## config.mk

```make
export PLATFORM = ihp-sg13g2
export DESIGN_NAME = axi_master_if
export DESIGN_NICKNAME = d
export VERILOG_FILES = /design/src/rtl/axi_pkg.sv /design/src/rtl/axi_master_if.sv
export SDC_FILE = /design/constraint.sdc
export NUM_CORES = 1
export LEC_CHECK = 0
export BUFFER_PORTS_ARGS = -buffer_cell sg13g2_buf_2
export CORE_MARGIN = 18
export CORE_UTILIZATION = 44
export DETAILED_ROUTE_END_ITERATION = 8
export PLACE_DENSITY_LB_ADDON = 0.05
export SKIP_LAST_GASP = 1
export SYNTH_ARGS = -nofsm -noshare
export SYNTH_HDL_FRONTEND = slang
export SYNTH_SLANG_ARGS = --single-unit
```

## constraint.sdc

```tcl
create_clock -name clk -period 2.2 [get_ports clk]
set_input_delay 0.11 -clock clk [delete_from_list [all_inputs] [get_ports clk]]
set_output_delay 0.11 -clock clk [all_outputs]
set_load 0.05 [all_outputs]
```

## src/rtl/axi_pkg.sv

```systemverilog
// Shared AXI4 definitions for the single-port AXI initiator: FSM states,
// protocol encodings and channel field widths.
package axi_pkg;

    localparam int unsigned AXI_ID_BITS    = 4;
    localparam int unsigned AXI_ADDR_BITS  = 32;
    localparam int unsigned AXI_DATA_BITS  = 32;
    localparam int unsigned AXI_STRB_BITS  = AXI_DATA_BITS / 8;
    localparam int unsigned AXI_LEN_BITS   = 4;
    localparam int unsigned AXI_SIZE_BITS  = 3;
    localparam int unsigned AXI_BURST_BITS = 2;
    localparam int unsigned AXI_RESP_BITS  = 2;

    localparam logic [AXI_RESP_BITS-1:0]  RESP_OKAY  = 2'b00;
    localparam logic [AXI_BURST_BITS-1:0] BURST_INCR = 2'b01;
    localparam logic [AXI_SIZE_BITS-1:0]  SIZE_WORD  = 3'b010;

    typedef enum logic [2:0] {
        S_IDLE = 3'd0,
        S_AR   = 3'd1,
        S_R    = 3'd2,
        S_AW   = 3'd3,
        S_W    = 3'd4,
        S_B    = 3'd5
    } state_e;

endpackage : axi_pkg

```

## src/rtl/axi_master_if.sv

```systemverilog
// AXI4 initiator: turns one request from a simple memory port into a single
// INCR read or write burst and reports read beats plus completion status.
module axi_master_if
    import axi_pkg::*;
#(
    parameter logic [AXI_ID_BITS-1:0] ID_VAL = 4'd0,
    parameter int unsigned            ADDR_W = AXI_ADDR_BITS,
    parameter int unsigned            DATA_W = AXI_DATA_BITS
) (
    input  logic                      clk,
    input  logic                      rst,

    input  logic                      req_valid,
    output logic                      req_ready,
    input  logic                      req_write,
    input  logic [ADDR_W-1:0]         req_addr,
    input  logic [AXI_LEN_BITS-1:0]   req_len,

    input  logic                      wd_valid,
    output logic                      wd_ready,
    input  logic [DATA_W-1:0]         wd_data,
    input  logic [DATA_W/8-1:0]       wd_strb,

    output logic                      rd_valid,
    output logic [DATA_W-1:0]         rd_data,
    output logic                      rd_last,
    output logic                      done,
    output logic                      err,

    output logic [AXI_ID_BITS-1:0]    AWID,
    output logic [ADDR_W-1:0]         AWADDR,
    output logic [AXI_LEN_BITS-1:0]   AWLEN,
    output logic [AXI_SIZE_BITS-1:0]  AWSIZE,
    output logic [AXI_BURST_BITS-1:0] AWBURST,
    output logic                      AWVALID,
    input  logic                      AWREADY,

    output logic [DATA_W-1:0]         WDATA,
    output logic [DATA_W/8-1:0]       WSTRB,
    output logic                      WLAST,
    output logic                      WVALID,
    input  logic                      WREADY,

    input  logic [AXI_ID_BITS-1:0]    BID,
    input  logic [AXI_RESP_BITS-1:0]  BRESP,
    input  logic                      BVALID,
    output logic                      BREADY,

    output logic [AXI_ID_BITS-1:0]    ARID,
    output logic [ADDR_W-1:0]         ARADDR,
    output logic [AXI_LEN_BITS-1:0]   ARLEN,
    output logic [AXI_SIZE_BITS-1:0]  ARSIZE,
    output logic [AXI_BURST_BITS-1:0] ARBURST,
    output logic                      ARVALID,
    input  logic                      ARREADY,

    input  logic [AXI_ID_BITS-1:0]    RID,
    input  logic [DATA_W-1:0]         RDATA,
    input  logic [AXI_RESP_BITS-1:0]  RRESP,
    input  logic                      RLAST,
    input  logic                      RVALID,
    output logic                      RREADY
);

    state_e                  state_q;
    logic [ADDR_W-1:0]       addr_q;
    logic [AXI_LEN_BITS-1:0] len_q;
    logic [AXI_LEN_BITS-1:0] cnt_q;
    logic                    rerr_q;

    logic r_beat_err;
    logic w_beat;
    logic w_last;

    // A read beat is bad on a bad response/ID, or when RLAST disagrees with the count.
    assign r_beat_err = (RRESP != RESP_OKAY) || (RID != ID_VAL) ||
                        (RLAST ? (cnt_q != len_q) : (cnt_q == len_q));
    assign w_beat     = wd_valid && WREADY;
    assign w_last     = (cnt_q == len_q);

    // Transaction FSM with latched request fields and the shared beat counter.
    always_ff @(posedge clk) begin
        if (rst) begin
            state_q <= S_IDLE;
            addr_q  <= '0;
            len_q   <= '0;
            cnt_q   <= '0;
            rerr_q  <= 1'b0;
        end else begin
            case (state_q)
                S_IDLE: begin
                    if (req_valid) begin
                        addr_q  <= req_addr;
                        len_q   <= req_len;
                        cnt_q   <= '0;
                        rerr_q  <= 1'b0;
                        state_q <= req_write ? S_AW : S_AR;
                    end
                end
                S_AR: begin
                    if (ARREADY) state_q <= S_R;
                end
                S_R: begin
                    if (RVALID) begin
                        rerr_q <= rerr_q | r_beat_err;
                        if (RLAST) begin
                            cnt_q   <= '0;
                            state_q <= S_IDLE;
                        end else begin
                            cnt_q <= cnt_q + 4'd1;
                        end
                    end
                end
                S_AW: begin
                    if (AWREADY) state_q <= S_W;
                end
                S_W: begin
                    if (w_beat) begin
                        if (w_last) begin
                            cnt_q   <= '0;
                            state_q <= S_B;
                        end else begin
                            cnt_q <= cnt_q + 4'd1;
                        end
                    end
                end
                S_B: begin
                    if (BVALID) state_q <= S_IDLE;
                end
                default: state_q <= S_IDLE;
            endcase
        end
    end

    // Channel outputs decoded from the registered state; idle channels drive 0.
    always_comb begin
        req_ready = 1'b0;
        wd_ready  = 1'b0;
        rd_valid  = 1'b0;
        rd_data   = '0;
        rd_last   = 1'b0;
        done      = 1'b0;
        err       = 1'b0;
        AWID      = '0;
        AWADDR    = '0;
        AWLEN     = '0;
        AWSIZE    = '0;
        AWBURST   = '0;
        AWVALID   = 1'b0;
        WDATA     = '0;
        WSTRB     = '0;
        WLAST     = 1'b0;
        WVALID    = 1'b0;
        BREADY    = 1'b0;
        ARID      = '0;
        ARADDR    = '0;
        ARLEN     = '0;
        ARSIZE    = '0;
        ARBURST   = '0;
        ARVALID   = 1'b0;
        RREADY    = 1'b0;
        case (state_q)
            S_IDLE: req_ready = 1'b1;
            S_AR: begin
                ARVALID = 1'b1;
                ARID    = ID_VAL;
                ARADDR  = addr_q;
                ARLEN   = len_q;
                ARSIZE  = SIZE_WORD;
                ARBURST = BURST_INCR;
            end
            S_R: begin
                RREADY   = 1'b1;
                rd_valid = RVALID;
                rd_data  = RVALID ? RDATA : '0;
                rd_last  = RVALID && RLAST;
                done     = RVALID && RLAST;
                err      = RVALID && RLAST && (rerr_q || r_beat_err);
            end
            S_AW: begin
                AWVALID = 1'b1;
                AWID    = ID_VAL;
                AWADDR  = addr_q;
                AWLEN   = len_q;
                AWSIZE  = SIZE_WORD;
                AWBURST = BURST_INCR;
            end
            S_W: begin
                WVALID   = wd_valid;
                WDATA    = wd_data;
                WSTRB    = wd_strb;
                WLAST    = w_last;
                wd_ready = WREADY;
            end
            S_B: begin
                BREADY = 1'b1;
                done   = BVALID;
                err    = BVALID && ((BRESP != RESP_OKAY) || (BID != ID_VAL));
            end
            default: ;
        endcase
    end

endmodule : axi_master_if

```

==> reports/results.tsv, run 1 <==
stage	metric	value	unit
run_status	status	finished, final reports clean	
die	ioPinCount	297	
synth	ys_ff_latch	44	
sta	setup_viol	0	
detailed_routing	first_iter_violations	158	
clock_tree	clk_pin_slew	0.05	ns
global_route	grt_pass1_wl	27.3	mm
synth	synth_seq_area_share	39.0	%
clock_tree	cts.sinks	44	
synth	synth_common_cells	150 x and2_1, 80 x nand2_1, 45 x buf_1	
sta	slew-limit-headroom	86.9	%
detailed_routing	wl_per_cell	24.2	µm
detailed_routing	drc	0	
global_route	grt_usage	11.1	%
global_route	first_global_vias	3730	
synth	synth-warning-count	1	
setup_path	setup.worst_path.start_class	flop	
setup_path	crit_cells	7	
sta	period_needed	1.75	ns
setup_path	crit_slowest_cell	dfrbpq_1	
global_route	grt-ovfl-total	0	
setup_path	rrSetupSlack	0.78	ns
setup_path	cpLargestDelayFamily	buffers and inverters	
synth	synth.area.top_cells	dfrbpq_1 39%, and2_1 25%, nand2_1 10%, a21oi_1 6.6%, buf_1 5.9%	
synth	synthMostInstantiatedCell	and2_1	
sta	fin_hold_ws	0.0451	ns
clock_tree	cts_setup_buffers	0	
synth	synth_xor_area_share	1.31	%
setup_path	worstPathCellList	buf_1 -> nor2b_1 -> nor2b_1 -> buf_2 -> buf_1 -> and2_1 -> buf_2	
die	nWellTaps	0	
final_layout	drive_gt1_share	38.5	%
detailed_routing	drtAntennaViolNets	0	
flow_run	drv_cap	0	
synth	syn_area	0.00553	mm²
placed_design	port_buffers	282	
detailed_routing	wl_metal4	231	µm
pwr	p_per_area	346	mW/mm²
final_layout	synthToLayoutAreaGrowth	55.1	%
pwr	leakagePower	0.277	µW
sta	finalSetupTns	0	ns
synth	synth-main-ff-cell	dfrbpq_1	
clock_tree	clockBufferDepth	2	
final_layout	fillers	675	
global_route	grt_max_degree	9	
detailed_routing	wirelength	18.7	mm
clock_tree	cts-buffers-inserted	9	
clock_tree	clkLatencyLatePin	0.23	ns
global_route	antenna_found_initial	0	
synth	postSynthAreaPerCell	12.9	µm²
synth	post_synth_num_cell_types	30	
placed_design	placed_cell_area	0.00843	mm²
min_path	hold_end	addr_q[26]	
die	die_x	148	µm
sta	hold_viol	0	
min_path	worstHoldPathCells	3	
detailed_routing	route.vias.total	3756	
synth	synth_top_area_cell	dfrbpq_1	
sta	max_slew.worst_pin.slew	0.329	ns
detailed_routing	wl_metal2	10.2	mm
detailed_routing	vias_per_cell	4.87	
sta	rsz0062_at_grt	false	
placed_design	gp_congestion	0.535	
synth	synth_compound_area_share	8.99	%
setup_path	regToRegStartpoint	state_q[0]	
final_layout	nets	897	
pwr	power.total	2970	µW
synth	synthMuxAreaShare	0.984	%
setup_path	reg2reg_to	len_q[2]	
sta	drv_slew	0	
synth	synth_top_area_share	39.0	%
clock_tree	cts_tree	built	
detailed_routing	wl_metal3	8.21	mm
die	die-area	0.0219	mm²
clock_tree	htree_levels	3	
setup_path	worst_setup_path_end_kind	output pin	
setup_path	cpPeakStageDelay	0.24	ns
detailed_routing	routed.top_layer	Metal4	
placed_design	dp.cells	759	
setup_path	path_buf_inv	4	
sta	fin_crit_sh	79.4	%
die	die_h	148	µm
setup_path	crit_type	reg2out	
setup_path	r2r_cells	7	
synth	synth-simple-area-share	42.3	%
min_path	hp-start	req_addr[26]	
die	start_util	45.1	%
pwr	ir_worst_vdd	11400	µV
synth	synth_comb_area_leader	simple AND/OR/NAND/NOR gates	
min_path	hold_class	in2reg	
final_layout	seqCellArea	0.00216	mm²
setup_path	crit_arrival	1.64	ns
placed_design	place_hpwl	16.3	mm
die	core	0.0123	mm²
sta	max_freq	0.573	GHz
die	rows	29	
setup_path	crit_fanout	8	
final_layout	multiInputGateArea	0.00296	mm²
clock_tree	post_cts_resized	0	
detailed_routing	firstDrtPassIters	4	
final_layout	fin_area	0.00858	mm²
sta	drv_fanout	0	
sta	fin_skew	0.00541	ns
setup_path	required	2.09	ns
clock_tree	clockRootBuffer	buf_4	
synth	syn_inst	429	
clock_tree	cts_hold_buf	0	
final_layout	instances_no_fill	772	
final_layout	num_antenna_cells	0	
registers in the layout, summed over array words and instances, names as in the netlist:
register	count
cnt_q	4
addr_q	32
rerr_q	1
len_q	4
state_q	3
metal layers:
metal,vias up,global-route usage (%)
Metal1,2001,-
Metal3,57,16.7
Metal2,1698,29.1
Metal4,0,0
Metal5,-,0
through the flow:
step	worst slack (ns)	utilization (%)
CTS	0.456	70.0
global placement	0.806	68.7
finish	0.454	70.0
floorplan	0.604	-
detailed placement	0.723	68.7
global route	0.336	70.0
cell type report:
type / count / share of cell area [%]
Tie cell: 58 / 4.91
Timing Repair Buffer: 325 / 33.5
Sequential cell: 44 / 25.1
Inverter: 2 / 0.127
Clock inverter: 4 / 0.254
Multi-Input combinational cell: 330 / 34.5
Clock buffer: 9 / 1.52
cells in the final DEF, fill, tap and decap left out, drive strengths merged, types with 3 or more instances in the layout:
master,n
xnor2,4
a21oi,41
a21o,5
tiehi,44
mux2,3
and2,150
inv,6
nor2,5
nand2,80
nor3,6
nor2b,8
nor4,5
buf,334
o21ai,5
tielo,14
nand2b,5
dfrbpq,44
cell families (layout without fill, tap and decap cells):
logic type,after synthesis,count (layout)
buffers and inverters,53,340
and+or+nand+nor,270,270
DFF,44,44
other,2,58
muxes,3,3
AOI/OAI and AO/OA,52,52
xor gates and xnor gates,5,5
worst reg2reg max path, delay by kind of cell (launching register included):
kind,cells,stage delay [ns]
compound gates,1,0.08
buf+inv,3,0.45
flops,1,0.23
simple gates,3,0.52
worst max-delay path by stage:
stage / from / to / slack [ns]
floorplan: state_q[2] / cnt_q[0] / 0.60
global placement: state_q[0] / ARADDR[28] / 0.81
detailed placement: state_q[0] / ARADDR[28] / 0.72
CTS: state_q[0] / ARADDR[28] / 0.46
global route: state_q[0] / ARADDR[3] / 0.34
finish: state_q[0] / ARADDR[24] / 0.45
where the power goes:
| group | switching (µW) | internal, µW |
|---|---|---|
| clock | 185 | 156 |
| sequential | 68.6 | 1270 |
| combinational | 862 | 423 |
Note: power is estimated with default switching activity, not from simulation.
==> run 2: changes to the inputs <==
CORE_UTILIZATION = 37   (was 44)
clock period = 1.56 ns   (was 2.2 ns; I/O delays follow)
==> run 2 against run 1 <==
Net effect: cell area increased by 1.7%; routed wire length decreased by 1.3%; global-route usage is 1.9 points lower; largest cell class is now buffers; largest power group unchanged.
==> reports/results.tsv, run 2 (synthesis gave the netlist of run 1 again) <==
stage	metric	value	unit	change
global_route	first_global_vias	3611		-3.2%
final_layout	layout_commonest_cell	buf_2		
setup_path	required	1.48	ns	-0.61 ns
setup_path	crit_type	reg2out		
sta	finalSetupTns	0	ns	unchanged
setup_path	setup.worst_path.start_class	flop		
final_layout	synthToLayoutAreaGrowth	57.8	%	
global_route	grt_usage	9.15	%	-1.9 points
clock_tree	clkLatencyLatePin	0.22	ns	about the same
detailed_routing	firstDrtPassIters	5		+1
clock_tree	htree_levels	3		unchanged
detailed_routing	wirelength	18.4	mm	-1.3%
detailed_routing	first_iter_violations	96		-39%
sta	drv_slew	0		unchanged
sta	max_slew.worst_pin.slew	0.234	ns	-0.0950 ns
min_path	hold_class	in2reg		
sta	hold_viol	0		unchanged
die	nWellTaps	0		unchanged
detailed_routing	drtAntennaViolNets	0		unchanged
die	die_x	158	µm	+6.8%
sta	fin_hold_ws	0.0203	ns	-0.0248 ns
placed_design	dp.cells	763		+0.53%
global_route	grt_pass1_wl	25.7	mm	-5.9%
run_status	status	finished, final reports clean		
die	rows	32		+10%
setup_path	worst_setup_path_end_kind	output pin		
sta	fin_crit_sh	89.5	%	
final_layout	num_antenna_cells	0		unchanged
placed_design	gp_congestion	0.539		+0.60%
final_layout	final_cell_mix	295 x buf_2, 147 x and2_1, 80 x nand2_1		
clock_tree	clockRootBuffer	buf_4		
sta	max_freq	0.717	GHz	
clock_tree	cts_tree	built		
die	ioPinCount	297		unchanged
detailed_routing	route.vias.total	3620		-3.6%
min_path	worstHoldPathCells	3		unchanged
pwr	power.total	4250	µW	+43%
sta	rsz0062_at_grt	false		
detailed_routing	vias_per_cell	4.64		-4.6%
pwr	p_per_area	487	mW/mm²	+41%
sta	setup_viol	0		unchanged
setup_path	crit_arrival	1.32	ns	-0.32 ns
die	core	0.0147	mm²	+20%
final_layout	largest_reg_flops	32		unchanged
die	die-area	0.0250	mm²	+14%
pwr	ir_worst_vdd	13700	µV	+20%
die	start_util	37.5	%	-7.6 points
sta	drv_fanout	0		unchanged
final_layout	nets	905		+0.89%
die	die_h	158	µm	+6.8%
global_route	grt_max_degree	9		unchanged
sta	slew-limit-headroom	90.7	%	+3.8 points
placed_design	detailedPlace.worstSlack	0.258	ns	-0.466 ns
detailed_routing	drc	0		unchanged
clock_tree	cts.sinks	44		unchanged
placed_design	place_hpwl	16.1	mm	-0.97%
setup_path	crit_fanout	8		unchanged
sta	period_needed	1.40	ns	
detailed_routing	wl_per_cell	23.6	µm	-2.4%
final_layout	largestRegisters	addr_q (32), cnt_q (4), len_q (4)		
global_route	grt-ovfl-total	0		unchanged
sta	fin_skew	0.00386	ns	-0.00155 ns
sta	timing.final.ws_setup	0.164	ns	-0.289 ns
setup_path	r2r_cells	7		unchanged
flow_run	drv_cap	0		unchanged
clock_tree	cts-buffers-inserted	9		unchanged
placed_design	port_buffers	282		unchanged
final_layout	regMostFlops	addr_q		
final_layout	drive_gt1_share	40.3	%	+1.8 points
clock_tree	clockBufferDepth	2		unchanged
pwr	leakagePower	0.420	µW	+52%
global_route	antenna_found_initial	0		unchanged
final_layout	instances_no_fill	780		+1.0%
clock_tree	clk_pin_slew	0.05	ns	about the same
==> run 2: final cells by class <==
class / count / area, µm²
fill: 892 / 6020
clock buffer: 9 / 131
clock inverter: 4 / 21.8
timing repair buffer: 333 / 3000
inverter: 2 / 10.9
sequential: 44 / 2160
tie: 58 / 421
multi-input combinational: 330 / 2980
==> run 2: critical path, cell delays in order (launching register included) <==
cell and delay (ns):
dfrbpq_1 0.23, buf_1 0.12, nor2b_1 0.09, and2_2 0.17, buf_2 0.12, buf_2 0.12
and2_1 0.10, buf_2 0.14
==> run 2: through the flow <==
| step | cell area (µm²) | utilization [%] |
|---|---|---|
| finish | 8730 | 59.2 |
| CTS | 8630 | 58.6 |
| floorplan | 5940 | - |
| global route | 8730 | 59.2 |
| detailed placement | 8480 | 57.5 |
| global placement | 8480 | 57.5 |
==> run 2: layer usage <==
metal	wire, µm	track usage, %
Metal2	10300	24.0
Metal3	8050	13.7
Metal4	130	0
Metal5	2	0
==> run 2: worst paths after layout <==
kind,endpoint,start,slack (ns)
setup / recovery,rd_data[13],state_q[0],0.16
hold / removal,len_q[3],req_len[3],0.02
setup reg to reg,addr_q[20],state_q[0],0.26
hold reg to reg,addr_q[7],addr_q[7],0.31
==> run 2: timing repair <==
action,in CTS,in global routing
setup buffers,0,0
hold buffers,0,4
hold endpoints to repair,0,4
setup endpoints to repair,0,70
resized for setup,0,13
==> run 2: power breakdown <==
part           internal, µW  switching (µW)
Combinational           657            1220
Sequential             1790            98.9
Clock                   220             260
Total                  2670            1580
